<file path="src/rtl/fft_iter_pkg.sv">
// Shared definitions for the iterative FFT front end:
// FSM state encoding and the address bit-reversal helper.
package fft_iter_pkg;

  localparam logic [1:0] LOAD    = 2'd0;
  localparam logic [1:0] KICK    = 2'd1;
  localparam logic [1:0] WAIT_HI = 2'd2;
  localparam logic [1:0] WAIT_LO = 2'd3;

  typedef enum logic [1:0] {
    ST_LOAD    = LOAD,
    ST_KICK    = KICK,
    ST_WAIT_HI = WAIT_HI,
    ST_WAIT_LO = WAIT_LO
  } ld_state_e;

  // Reverse the low awl bits of v; bits above awl come back zero.
  function automatic int bit_reverse(input int v, input int awl);
    int r;
    r = 0;
    for (int i = 0; i < 32; i++) begin
      if (i < awl) r[awl-1-i] = v[i];
    end
    return r;
  endfunction

endpackage

</file>
<file path="src/rtl/fft_frame_loader.sv">
// Streaming sample loader: packs sample pairs into dual-port
// writes of the FFT core's input RAM and kicks the core per frame.
module fft_frame_loader
  import fft_iter_pkg::*;
#(
  parameter int IWL     = 32,
  parameter int AWL     = 5,
  parameter int BIT_REV = 0
) (
  input  logic           CLK,
  input  logic           RST,
  input  logic           EN,
  input  logic [IWL-1:0] i_DATA,
  input  logic           i_VALID,
  output logic           o_READY,
  input  logic           i_RAM_BLOCK,
  output logic [IWL-1:0] o_A_DATA,
  output logic [IWL-1:0] o_B_DATA,
  output logic [AWL-1:0] o_A_ADDR,
  output logic [AWL-1:0] o_B_ADDR,
  output logic           o_RAM_Wr,
  output logic           o_START,
  output logic           o_BUSY
);

  ld_state_e      state_q, state_d;
  logic [AWL-1:0] cnt_q, cnt_d;
  logic [IWL-1:0] hold_q, hold_d;
  logic [IWL-1:0] a_data_q, a_data_d;
  logic [IWL-1:0] b_data_q, b_data_d;
  logic [AWL-1:0] a_addr_q, a_addr_d;
  logic [AWL-1:0] b_addr_q, b_addr_d;
  logic           wr_q, wr_d;
  logic           ready;
  logic           hs;
  logic [AWL-1:0] idx_a, idx_b;
  logic [AWL-1:0] map_a, map_b;

  assign ready = !RST && EN && (state_q == ST_LOAD)
              && !i_RAM_BLOCK;
  assign hs    = ready && i_VALID;

  assign idx_a = cnt_q - 1'b1;
  assign idx_b = cnt_q;

  always_comb begin
    map_a = idx_a;
    map_b = idx_b;
    if (BIT_REV != 0) begin
      map_a = AWL'(bit_reverse(int'(idx_a), AWL));
      map_b = AWL'(bit_reverse(int'(idx_b), AWL));
    end
  end

  // A pending write survives an EN-low gap and is presented once EN returns.
  always_comb begin
    state_d  = state_q;
    cnt_d    = cnt_q;
    hold_d   = hold_q;
    a_data_d = a_data_q;
    b_data_d = b_data_q;
    a_addr_d = a_addr_q;
    b_addr_d = b_addr_q;
    wr_d     = wr_q;
    if (EN) begin
      wr_d = 1'b0;
      unique case (state_q)
        ST_LOAD: begin
          if (hs) begin
            cnt_d = cnt_q + 1'b1;
            if (!cnt_q[0]) begin
              hold_d = i_DATA;
            end else begin
              a_data_d = hold_q;
              b_data_d = i_DATA;
              a_addr_d = map_a;
              b_addr_d = map_b;
              wr_d     = 1'b1;
            end
            if (&cnt_q) state_d = ST_KICK;
          end
        end
        ST_KICK: begin
          state_d = ST_WAIT_HI;
        end
        ST_WAIT_HI: begin
          if (i_RAM_BLOCK) state_d = ST_WAIT_LO;
        end
        ST_WAIT_LO: begin
          if (!i_RAM_BLOCK) state_d = ST_LOAD;
        end
        default: state_d = ST_LOAD;
      endcase
    end
  end

  always_ff @(posedge CLK) begin
    if (RST) begin
      state_q  <= ST_LOAD;
      cnt_q    <= '0;
      hold_q   <= '0;
      a_data_q <= '0;
      b_data_q <= '0;
      a_addr_q <= '0;
      b_addr_q <= '0;
      wr_q     <= 1'b0;
    end else begin
      state_q  <= state_d;
      cnt_q    <= cnt_d;
      hold_q   <= hold_d;
      a_data_q <= a_data_d;
      b_data_q <= b_data_d;
      a_addr_q <= a_addr_d;
      b_addr_q <= b_addr_d;
      wr_q     <= wr_d;
    end
  end

  assign o_READY  = ready;
  assign o_A_DATA = a_data_q;
  assign o_B_DATA = b_data_q;
  assign o_A_ADDR = a_addr_q;
  assign o_B_ADDR = b_addr_q;
  assign o_RAM_Wr = EN && wr_q;
  assign o_START  = !RST && EN && (state_q == ST_KICK);
  assign o_BUSY   = (state_q != ST_LOAD);

endmodule

</file>
<file path="config.mk">
export PLATFORM = asap7
export DESIGN_NAME = fft_frame_loader
export DESIGN_NICKNAME = d
export VERILOG_FILES = /design/src/rtl/fft_iter_pkg.sv /design/src/rtl/fft_frame_loader.sv
export SDC_FILE = /design/constraint.sdc
export NUM_CORES = 1
export LEC_CHECK = 0
export BUFFER_PORTS_ARGS = -buffer_cell BUFx4_ASAP7_75t_R
export CAP_MARGIN = 25
export CORE_ASPECT_RATIO = 1.2
export CORE_MARGIN = 3
export CORE_UTILIZATION = 30
export CORNER = TC
export CTS_BUF_LIST = BUFx16f_ASAP7_75t_R
export DETAILED_ROUTE_END_ITERATION = 10
export GPL_TIMING_DRIVEN = 0
export PLACE_DENSITY = 0.5
export SLEW_MARGIN = 10
export SYNTH_ARGS = -nofsm -noshare
export SYNTH_HDL_FRONTEND = slang
export SYNTH_SLANG_ARGS = --single-unit
</file>
<file path="constraint.sdc">
# times in ps, capacitances in fF
create_clock -name CLK -period 440 [get_ports CLK]
set_clock_uncertainty 15 [all_clocks]
set_input_delay 88 -clock CLK [delete_from_list [all_inputs] [get_ports CLK]]
set_output_delay 88 -clock CLK [all_outputs]
set_load 3 [all_outputs]
</file>
Word level (Yosys, flattened, before mapping)
Index checks and enable logic that the tools add are counted.
- add/sub/neg operators: 2
- reductions and logical operators: 15
- eq/ne operators: 7
- multiplexer cells: 8
- bitwise logic cells: 1
- operator list (kind ; number):
    AND reduction 5 bit ; 2
    two-way mux 2 bit ; 4
    one-hot mux 2 bit (4 select lines) ; 1
    AND reduction 4 bit ; 2
    logical AND 1 bit ; 6
    inequality test 2 bit (second input constant) ; 3
    adder 5 x 1 -> 5 bit (second input constant) ; 1
    subtractor 5 x 1 -> 5 bit (second input constant) ; 1
    equality test 2 bit (second input constant) ; 2
    two-way mux 1 bit ; 3
    AND reduction 3 bit ; 1
    equality test 2 x 1 -> 1 bit (second input constant) ; 1
    logical NOT 1 bit ; 2
    logical NOT 2 bit ; 1
    inequality test 2 x 1 -> 1 bit (second input constant) ; 1
    nonzero test 2 bit ; 1
    NOT 1 bit ; 1
- output and inout port bits: 78
- input port bits: 37
- bits in registers: 114
- logic and storage cells: 41

Logic depth before layout (Yosys ltp)
Gate-level depths: netlist of run 1.
- depth in word-level cells: 7
- mapped depth: 7
- depth with buffers taken out: 5

Worst setup path before layout of run 1
No wires, ideal clock.
- path type: input port to output port
- start point: input port RST
- end point: output port o_START
- data required time: 337.0 ps
- path buffers: 3
- cell stages on the path: 5
- arrival: 238.6 ps
- slack: 98.4 ps
- path through: BUFx3 > INVx1 > BUFx2 > BUFx2 > AND4x1
- word-level cells in the longest chain between the ends: 3
- ends and longest elaborated chain (what ; RTL line ; RTL):
    from (decl) ; fft_frame_loader.sv:11 ; input logic RST,
    logical NOT 1 bit ; fft_frame_loader.sv:125 ; assign o_START = !RST && EN && (state_q == ST_KICK);
    logical AND 1 bit (2 in a row) ; fft_frame_loader.sv:125 ;
    to (decl) ; fft_frame_loader.sv:22 ; output logic o_START,
Every way passes these cells.

Worst setup path after layout of run 1
Same ends and word-level chain as after synthesis.

==> metrics.md, run 1 <==
| Metric | Value |
|---|---|
| Detailed-route DRC error count | `0` |
| Chip Width | `between 15 and 20 um` |
| # resized after CTS | `0` |
| CTS tree | `done` |
| Yosys warning count | `1` |
| Reg2Reg Depth | `6` |
| Hpwl dp | `around 1500 um` |
| Io pins | `115` |
| Clock Latency Late Sink | `slightly below 60 ps` |
| Req. time, crit path | `337 ps` |
| Register bit count reported by yosys | `between 100 and 150` |
| DP Worst Slack | `44.7 ps` |
| Fill count | `around 1.1k` |
| Rows | `just under 60` |
| Synthesized cell area | `67.5 sq um` |
| Die area | `roughly 440 sq um` |
| WP depth | `6` |
| Total number of vias | `~5.0k` |
| Nets | `684` |
| Post-CTS setup buffer count | `0` |
| Initial Util | `0.310` |
| Num CTS Buffers | `17` |
| Design Area, Final | `roughly 89 sq um` |
| RD Place Congestion | `roughly 0.53` |
| Average wire per standard cell | `between 2 and 2.5 um` |
| Min Tclk post-route | `between 300 and 400 ps` |
| Synth Net Count | `552` |
| Fin crit share | `0.894` |
| Via/cell ratio | `6.47` |
| Critical path type | `in -> out` |
| Clock-pin slew on the worst setup and hold paths | `around 11 ps` |
| Unique masters post-synth | `24` |
| P_leak | `between 90 and 100 nW` |
| DP Area | `82.4 sq um` |
| Critical Path Fanout Max | `10` |
| Power Dens Cells | `~9000 nW/um^2` |
| CORE AREA | `around 220 sq um` |
| Synthesized instance count | `515` |
| Status | `finished clean` |
| Max-Cap Viols | `0` |
| Sequential element share of the synthesized area | `0.493` |
| Crit. End Element | `output port` |
| Final Setup Violations | `0` |
| Cell chain of the critical path | `BUFx3, INVx1, BUFx2, BUFx2, AND4x1, BUFx4` |
| DR WL M4 | `between 200 and 250 um` |
| Endpoints failing hold | `0` |
| Layout overhead on the synthesized area | `32.0%` |
| Number of buffers added on ports | `approximately 110` |
| Worst setup margin | `46.6 ps` |
| Worst slew margin | `0.796` |
| First-pass GRT wire length | `roughly 2900 um` |
| Total global routing overflow | `0` |
| Crit-path slowest cell | `BUFx2` |
| Arr. time, crit path | `between 200 and 300 ps` |
| Vert. Die Dim | `22.4 um` |
| Vias in the first global route | `just under 5k` |
| Crit-path max cell delay | `41 ps` |
| RSZ-0062 raised after global routing | `no` |
| M3 Wirelength | `roughly 860 um` |
| # diodes | `0` |
| Worst path bufs/invs | `5` |
| Final antenna-violating net count | `0` |
| HP Class | `reg -> reg` |
| CTS root buf | `BUFx16f` |
| M2 WL | `roughly 700 um` |
| First-pass detailed-route iteration total | `4` |
| Most frequent CP cell | `BUFx2` |
| Average size of a mapped cell | `between 0.1 and 0.15 sq um` |
| Worst slew pin tran | `65.4 ps` |
| Max Clock Freq | `2.54 GHz` |
| CTS Hold Bufs | `0` |
| Hold Path Stages | `1` |
| First DRT Iteration DRCs | `between 100 and 150` |
| Routed WL | `between 1500 and 2000 um` |
| TNS Setup | `0 ps` |
| GRT Util Overall | `0.0524` |
| CTS Sinks | `approximately 110` |
| Worst VDD drop | `around 0.0030 V` |
| Delay-heaviest family, CP | `buffers and inverters` |
| Share of layout cells above drive strength 1 | `0.452` |
| Max clock buf depth | `2` |
| Crit start category | `primary input` |
| H-tree depth | `4` |
| Slew Limit Fails | `0` |
| Largest net degree at the start of global routing | `17` |
[final cells by class]
class	instances	area [sq um]	area share
Buffer	45	3.88	0.0435
Multi-Input combinational cell	240	25.2	0.283
Timing Repair Buffer	113	11.5	0.129
Clock buffer	18	5.77	0.0648
Inverter	116	5.13	0.0576
Clock inverter	14	0.875	0.00982
Tap cell	118	3.44	0.0386
Sequential cell	114	33.2	0.373
[per-stage QoR]
| step | utilization | power [mW] | hold WS [ps] | cells |
|---|---|---|---|---|
| after CTS | 0.409 | 0.806 | 36.1 | 778 |
| after floorplan | - | 0.353 | 35.8 | 515 |
| final | 0.409 | 0.802 | 37.4 | 778 |
| after global placement | 0.379 | 0.370 | 37.4 | 746 |
| after detailed placement | 0.379 | 0.370 | 37.9 | 746 |
| after global routing | 0.409 | 0.819 | 38.1 | 778 |
[power breakdown]
group          internal, mW  switching (mW)  total (mW)
clock network         0.287           0.152       0.439
registers             0.317         0.00157       0.318
logic                0.0217          0.0225      0.0443
[path summary, 6_finish.rpt]
check                                  from          end  slack, ps
worst max register to register   state_q[0]   hold_q[20]        133
worst min-delay path            o_B_ADDR[1]  o_B_ADDR[1]         37
worst max-delay path                    RST      o_START         47
worst min register to register  o_B_ADDR[1]  o_B_ADDR[1]         37
[worst register-to-register path: stages (launching register included)]
cell	delay, ps
DFFHQNx1	69
AND2x4	32
AND4x2	43
BUFx3	34
NAND2x1	24
BUFx2	39
OA211x2	42
[placed cells by master, fill, tap and decap left out]
cell and count:
AND2x2 2, AND2x4 1, AND3x1 4, AND4x1 2
AND4x2 1, AO21x1 41, AO31x2 4, AOI21x1 7
AOI221x1 1, BUFx16f 18, BUFx2 32, BUFx3 6
BUFx4 113, BUFx6f 7, DFFHQNx1 114, INVx1 118
INVx2 6, INVx3 4, INVx5 2, NAND2x1 3
NOR2x1 5, OA211x2 97, OA21x2 4, OA31x2 1
OAI21x1 4, OR3x1 60, OR4x1 1, OR5x1 2
[kinds of logic after synthesis]
logic type,Yosys count,share of synthesized area
AO/OA/AOI/OAI,159,0.266
AND/OR/NAND/NOR,81,0.108
flip-flops,114,0.493
buffers and inverters,161,0.134
[cell usage after synthesis]
cell | number | area (sq um)
INVx1 | 115 | 5.03
DFFHQNx1 | 114 | 33.2
OA211x2 | 97 | 11.3
OR3x1 | 60 | 5.25
AO21x1 | 41 | 3.59
BUFx2 | 32 | 2.33
AOI21x1 | 7 | 0.816
BUFx6f | 7 | 1.02
BUFx3 | 6 | 0.525
NOR2x1 | 5 | 0.437
AND3x1 | 4 | 0.350
AO31x2 | 4 | 0.933
OA21x2 | 4 | 0.408
OAI21x1 | 4 | 0.467
NAND2x1 | 3 | 0.262
AND2x2 | 2 | 0.175
AND4x1 | 2 | 0.204
OR5x1 | 2 | 0.233
AND2x4 | 1 | 0.146
AND4x2 | 1 | 0.117
AOI221x1 | 1 | 0.204
INVx5 | 1 | 0.102
OA31x2 | 1 | 0.219
OR4x1 | 1 | 0.102
[per-layer routing]
metal	share of wire	global-route usage	vias to the layer above
M7	0	0	-
M1	-	-	2000
M3	0.45	0.0980	257
M2	0.36	0.0992	2696
M4	0.12	0.0352	80
M5	0.067	0.0262	2
M6	0	0	0
[sequential cells by signal, indices dropped and copies added, names as in the netlist]
signal    count
state_q       2
o_B_DATA     32
o_A_DATA     32
wr_q          1
o_B_ADDR      5
cnt_q         5
o_A_ADDR      5
hold_q       32
Power figures use the tool's default switching activity.
==> run 2, diff against run 1 <==
- CELL_PAD_IN_SITES_DETAIL_PLACEMENT: default -> 1
- CELL_PAD_IN_SITES_GLOBAL_PLACEMENT: default -> 1
- PLACE_DENSITY: 0.5 -> 0.68
==> run 2 against run 1 <==
Core utilization rose by 0.22 points. Cell area rose by 0.54%. Critical path depth did not move. Clock-buffer cell count rose by 2. Die area did not move. Hold slack improved by 0.79 ps. Flip-flop and latch count did not move. Largest cell class unchanged.
==> metrics.md, run 2 (synthesis gave the netlist of run 1 again) <==
| Metric | Value |
|---|---|
| Total global routing overflow | `0 (unchanged)` |
| Final Setup Violations | `0 (unchanged)` |
| M2 WL | `746 um (+7.0%)` |
| Chip Width | `19.7 um (unchanged)` |
| Status | `finished clean` |
| Worst setup margin | `47.7 ps (+1.08 ps)` |
| Most frequent CP cell | `BUFx2` |
| Clk pwr share | `0.564 (+0.016)` |
| CTS root buf | `BUFx16f` |
| DP Worst Slack | `45.4 ps (+0.757 ps)` |
| DR WL M4 | `225 um (-4.7%)` |
| Vert. Die Dim | `22.4 um (unchanged)` |
| Routed WL | `1950 um (+1.4%)` |
| Hpwl dp | `1530 um (+1.5%)` |
| Critical path type | `in -> out` |
| Crit. End Element | `output port` |
| Fin util | `0.412 (+0.00221)` |
| Crit start category | `primary input` |
| Design Area, Final | `89.6 sq um (+0.54%)` |
| GRT Util Overall | `0.0528 (+0.000361)` |
| Post-CTS setup buffer count | `0 (unchanged)` |
| First-pass detailed-route iteration total | `4 (unchanged)` |
| Crit-path slowest cell | `BUFx2` |
| Final antenna-violating net count | `0 (unchanged)` |
| TNS Setup | `0 ps (unchanged)` |
| M3 Wirelength | `873 um (+1.7%)` |
| HP Class | `reg -> reg` |
| Delay-heaviest family, CP | `buffers and inverters` |
| Arr. time, crit path | `289 ps (about the same)` |
| Min Tclk post-route | `392 ps (-1.08 ps)` |
| Flop pwr share | `0.383 (-0.014)` |
| First DRT Iteration DRCs | `81 (-36%)` |
| Max Clock Freq | `2.55 GHz (+0.27%)` |
| RSZ-0062 raised after global routing | `no` |
| R2R Path Start | `state_q[0]` |
| Pint | `0.654 mW (+4.6%)` |
| Via/cell ratio | `6.50 (+0.40%)` |
| Average wire per standard cell | `2.50 um (+1.4%)` |
| P_leak | `100 nW (+0.85%)` |
| Initial Util | `0.310 (unchanged)` |
| Worst slew pin tran | `66.6 ps (+1.24 ps)` |
| Sw Pwr | `0.177 mW (+0.41%)` |
| Combinational Power Share | `0.053 (-0.002)` |
| Final hold slack | `38.2 ps (+0.789 ps)` |
| CTS tree | `done` |
| First-pass GRT wire length | `2860 um (-0.24%)` |
| DP Area | `82.4 sq um (unchanged)` |
| H-tree depth | `4 (unchanged)` |
| Total number of vias | `5055 (+0.40%)` |
| Worst R2R Setup Slack | `138 ps (+5 ps)` |
| Max-Cap Viols | `0 (unchanged)` |
| Hold-critical path endpoint | `o_A_ADDR[3]` |
| Largest net degree at the start of global routing | `17 (unchanged)` |
| Slew Limit Fails | `0 (unchanged)` |
| Vias in the first global route | `4955 (+3.0%)` |
| Rows | `59 (unchanged)` |
| Reg2Reg Depth | `7 (+1)` |
| Worst VDD drop | `0.00312 V (+2.4%)` |
| Num CTS Buffers | `17 (unchanged)` |
| Cell chain of the critical path | `BUFx3, INVx1, BUFx2, BUFx2, AND4x1, BUFx4` |
| Die area | `442 sq um (unchanged)` |
| Most common cell after layout, fill and taps aside | `INVx1` |
| Commonest non-fill, non-tap cells in the layout | `117 x INVx1, 114 x DFFHQNx1, 113 x BUFx4, 97 x OA211x2, 60 x OR3x1` |
| Clock-pin slew on the worst setup and hold paths | `11 ps (about the same)` |
| Worst path bufs/invs | `5 (unchanged)` |
| Max layer used | `M5` |
| Max clock buf depth | `2 (unchanged)` |
| Power Dens Cells | `9280 nW/um^2 (+3.1%)` |
| Io pins | `115 (unchanged)` |
| Endpoints failing hold | `0 (unchanged)` |
| CTS Hold Bufs | `0 (unchanged)` |
| Share of layout cells above drive strength 1 | `0.453 (+0.00152)` |
| CTS Sinks | `114 (unchanged)` |
| Nets | `684 (unchanged)` |
| Req. time, crit path | `337 ps (about the same)` |
| # resized after CTS | `0 (unchanged)` |
| Number of buffers added on ports | `113 (unchanged)` |
| Net switching share of the total power | `0.213 (-0.00692)` |
| Layout overhead on the synthesized area | `32.8%` |
| Detailed-route DRC error count | `0 (unchanged)` |
| Crit-path max cell delay | `41 ps (about the same)` |
| Hold Path Stages | `1 (unchanged)` |
| CORE AREA | `218 sq um (unchanged)` |
| RD Place Congestion | `0.528 (-0.21%)` |
| Hold Path Origin | `o_A_ADDR[3]` |
| R2R Path End | `o_A_DATA[19]` |
| Fin crit share | `0.892 (-0.00245)` |
| Critical Path Fanout Max | `10 (unchanged)` |
| Worst slew margin | `0.792 (-0.00387)` |
| # diodes | `0 (unchanged)` |
| Clock Latency Late Sink | `60 ps (+2 ps)` |
## run 2: worst max-delay path by stage
stage                     from  cells after the start  endpoint  slack [ps]
after detailed placement   RST                      6   o_START          45
after global routing       RST                      6   o_START          38
after CTS                  RST                      6   o_START          45
after floorplan            RST                      5   o_START          98
after global placement     RST                      6   o_START          47
final                      RST                      6   o_START          48
## run 2: per-stage QoR
| step | power (mW) | instances |
|---|---|---|
| 6_report | 0.831 | 778 |
| 2_1_floorplan | 0.353 | 515 |
| 3_5_place_dp | 0.370 | 746 |
| 3_3_place_gp | 0.369 | 746 |
| 4_1_cts | 0.835 | 778 |
| 5_1_grt | 0.848 | 778 |
## run 2: metal layers
layer  track usage  vias to the layer above
M1               -                     2000
M6               0                        0
M2           0.101                     2722
M7               0                        -
M4          0.0372                       87
M3          0.0992                      246
M5          0.0219                        0
## run 2: power by group through the flow
stage / combinational (mW) / sequential [mW] / clock [mW]
after CTS: 0.0448 / 0.318 / 0.472
after global routing: 0.0467 / 0.318 / 0.483
after global placement: 0.0440 / 0.325 / 0
final: 0.0443 / 0.318 / 0.469
after detailed placement: 0.0446 / 0.325 / 0
after floorplan: 0.0273 / 0.325 / 0
## run 2: final cells by class
class / instances / area (sq um)
repair buffers: 113 / 11.5
inverters: 116 / 5.13
clock buffers: 20 / 6.42
flip-flops and latches: 114 / 33.2
multi-input cells: 240 / 25.2
well taps: 118 / 3.44
fillers: 1335 / 128
clock inverters: 12 / 0.714
plain buffers: 45 / 3.88
==> run 3, diff against run 2 <==
- ABC_AREA: default -> 1
- PLACE_DENSITY: 0.68 -> 0.66
==> run 3 against run 2 <==
Sequential share of layout area shrank 7.1 points. Cell area increased by 24%. Largest cell class is now multi-input gates. Register-to-register slack better by 9 ps. Via count grew 14%. Flip-flop and latch count unchanged. Setup slack improved by 62 ps. Area after synthesis grew 30%. Critical endpoint is now o_READY. Critical path type is now reg -> out.
==> metrics.md, run 3 <==
| Metric | Value |
|---|---|
| Commonest non-fill, non-tap cells in the layout | `115 x INVx1, 114 x BUFx4, 114 x DFFHQNx1, 106 x OAI21x1, 104 x AOI21x1` |
| Hold Path Origin | `o_B_ADDR[3]` |
| Share of layout cells above drive strength 1 | `0.273 (-0.180)` |
| Final antenna-violating net count | `0 (unchanged)` |
| Worst slew margin | `0.718 (-0.0733)` |
| Total global routing overflow | `0 (unchanged)` |
| Initial Util | `0.307 (-0.00336)` |
| Top_reg_cell synth | `DFFHQNx1` |
| Clock Latency Late Sink | `63 ps (+3 ps)` |
| Synthesized instance count | `634 (+23%)` |
| Clock-pin slew on the worst setup and hold paths | `13 ps (+2 ps)` |
| Hold-critical path endpoint | `o_B_ADDR[3]` |
| Die area | `534 sq um (+21%)` |
| GRT Util Overall | `0.0517 (-0.00103)` |
| CORE AREA | `286 sq um (+31%)` |
| Chip Width | `21.6 um (+9.7%)` |
| Yosys top cell area share | `0.380 (-0.113)` |
| Crit. End Element | `output port` |
| Yosys warning count | `1 (unchanged)` |
| H-tree depth | `4 (unchanged)` |
| Most common library cells after synthesis | `115 x INVx1, 114 x DFFHQNx1, 106 x OAI21x1` |
| Max clock buf depth | `2 (unchanged)` |
| R2R Path Start | `state_q[1]` |
| Most frequent cell after synthesis | `INVx1` |
| Number of buffers added on ports | `113 (unchanged)` |
| HP Class | `reg -> reg` |
| Sequential element share of the synthesized area | `0.380 (-0.113)` |
| Async SR Flop Fraction | `0 (unchanged)` |
| Area leader, netlist | `DFFHQNx1` |
| Critical Path Start | `state_q[1]` |
| Average size of a mapped cell | `0.138 sq um (+5.4%)` |
| Layout overhead on the synthesized area | `26.6%` |
| First-pass detailed-route iteration total | `5 (+1)` |
| Io pins | `115 (unchanged)` |
| Status | `finished clean` |
| RSZ-0062 raised after global routing | `no` |
| CTS root buf | `BUFx16f` |
| Req. time, crit path | `337 ps (about the same)` |
| Final Setup Violations | `0 (unchanged)` |
| Hpwl dp | `1790 um (+17%)` |
| First DRT Iteration DRCs | `116 (+43%)` |
| Worst R2R Setup Slack | `148 ps (+9 ps)` |
| P_leak | `109 nW (+9.2%)` |
| Max Clock Freq | `3.03 GHz (+19%)` |
| Fill count | `1627 (+22%)` |
| Detailed-route DRC error count | `0 (unchanged)` |
| Endpoints failing hold | `0 (unchanged)` |
| M3 Wirelength | `1080 um (+23%)` |
| Slew Limit Fails | `0 (unchanged)` |
| Most common cell after layout, fill and taps aside | `INVx1` |
| Fin util | `0.388 (-0.0235)` |
| RD Place Congestion | `0.534 (+1.1%)` |
| Synthesized cell area | `87.6 sq um (+30%)` |
| Worst slew pin tran | `90.1 ps (+23.5 ps)` |
| Min Tclk post-route | `330 ps (-62.3 ps)` |
| Post-CTS setup buffer count | `0 (unchanged)` |
| Register bit count reported by yosys | `114 (unchanged)` |
| Average wire per standard cell | `2.47 um (-1.4%)` |
| Max-Cap Viols | `0 (unchanged)` |
| TNS Setup | `0 ps (unchanged)` |
| Nets | `803 (+17%)` |
| CTS Hold Bufs | `0 (unchanged)` |
| DR WL M4 | `174 um (-23%)` |
| Synth Net Count | `671 (+22%)` |
| Power Dens Cells | `7960 nW/um^2 (-14%)` |
| Crit start category | `flip-flop` |
| M2 WL | `874 um (+17%)` |
| Critical Path Fanout Max | `6 (-4)` |
| Routed WL | `2260 um (+16%)` |
| CTS tree | `done` |
| # resized after CTS | `0 (unchanged)` |
| Via/cell ratio | `6.31 (-2.8%)` |
| Unique masters post-synth | `25 (+4.2%)` |
| Ranking of synthesized cells by area | `DFFHQNx1 38%, NAND3x1 18%, OAI21x1 14%` |
| CTS Sinks | `114 (unchanged)` |
| Arr. time, crit path | `227 ps (-62 ps)` |
| Reg2Reg Depth | `7 (unchanged)` |
| R2R Path End | `o_B_DATA[20]` |
| Num CTS Buffers | `17 (unchanged)` |
| Vert. Die Dim | `24.7 um (+10%)` |
| Total number of vias | `5777 (+14%)` |
| First-pass GRT wire length | `3370 um (+18%)` |
| Critical path type | `reg -> out` |
| Fin crit share | `0.750 (-0.142)` |
| # diodes | `0 (unchanged)` |
| Vias in the first global route | `5748 (+16%)` |
| Largest net degree at the start of global routing | `17 (unchanged)` |
| Hold Path Stages | `1 (unchanged)` |
| Worst VDD drop | `0.00391 V (+25%)` |
| Rows | `68 (+15%)` |
[run 3: changes by cell type after synthesis, sizes merged, moves of 11 or more]
cell | previous run | this run
OAI21 | 4 | 106
NAND3 | 0 | 101
AOI21 | 7 | 104
OA211 | 97 | 1
OR3 | 60 | 1
AO21 | 41 | 2
BUF | 45 | 56
[run 3: how the worst max path moves through the flow]
| stage | to | slack (ps) |
|---|---|---|
| 3_5_place_dp | o_B_DATA[22] | 108 |
| 5_1_grt | o_READY | 102 |
| 3_3_place_gp | o_B_DATA[22] | 109 |
| 2_1_floorplan | cnt_q[4] | 151 |
| 4_1_cts | o_READY | 106 |
| 6_report | o_READY | 110 |
[run 3: kinds of logic (layout without fill, tap and decap cells)]
| group | count (synthesis) | count (layout) | synth area share |
|---|---|---|---|
| compound gates | 216 | 216 | 0.287 |
| buf+inv | 173 | 318 | 0.113 |
| simple gates | 129 | 129 | 0.217 |
| flops | 114 | 114 | 0.380 |
| xor+xnor | 2 | 2 | 0.00366 |
[run 3: worst max-delay path, cell delays in order (launching register included)]
cell and delay [ps]:
DFFHQNx1 74, NAND3x1 43, NOR2x1 16, BUFx4 31
[run 3: power by group]
part           internal (mW)  switching (mW)  leakage (nW)
logic                 0.0170          0.0410          72.4
registers              0.313        0.000573          25.0
clock network          0.338           0.173          12.0
[run 3: stage by stage]
stage | total power [mW] | std cells | instance area (sq um) | hold slack (ps) | setup slack [ps]
after floorplan | 0.360 | 634 | 87.6 | 35.7 | 151
after global placement | 0.380 | 883 | 103 | 37.2 | 109
after detailed placement | 0.380 | 883 | 103 | 37.3 | 108
after CTS | 0.889 | 915 | 111 | 38.0 | 106
after global routing | 0.901 | 915 | 111 | 39.4 | 102
final | 0.882 | 915 | 111 | 37.4 | 110
[run 3: cell type report]
class	count	area, sq um	area share
inverters	117	5.18	0.0467
clock buffers	21	6.74	0.0608
clock inverters	11	1.02	0.00921
well taps	136	3.97	0.0358
flip-flops and latches	114	33.2	0.300
plain buffers	56	4.74	0.0428
repair buffers	113	11.5	0.104
multi-input cells	347	44.4	0.401
[run 3: routing by layer]
| metal | share of wire | track usage |
|---|---|---|
| M4 | 0.077 | 0.0248 |
| M5 | 0.059 | 0.0216 |
| M3 | 0.48 | 0.103 |
| M6 | 0 | 0 |
| M2 | 0.39 | 0.103 |
| M7 | 0 | 0 |
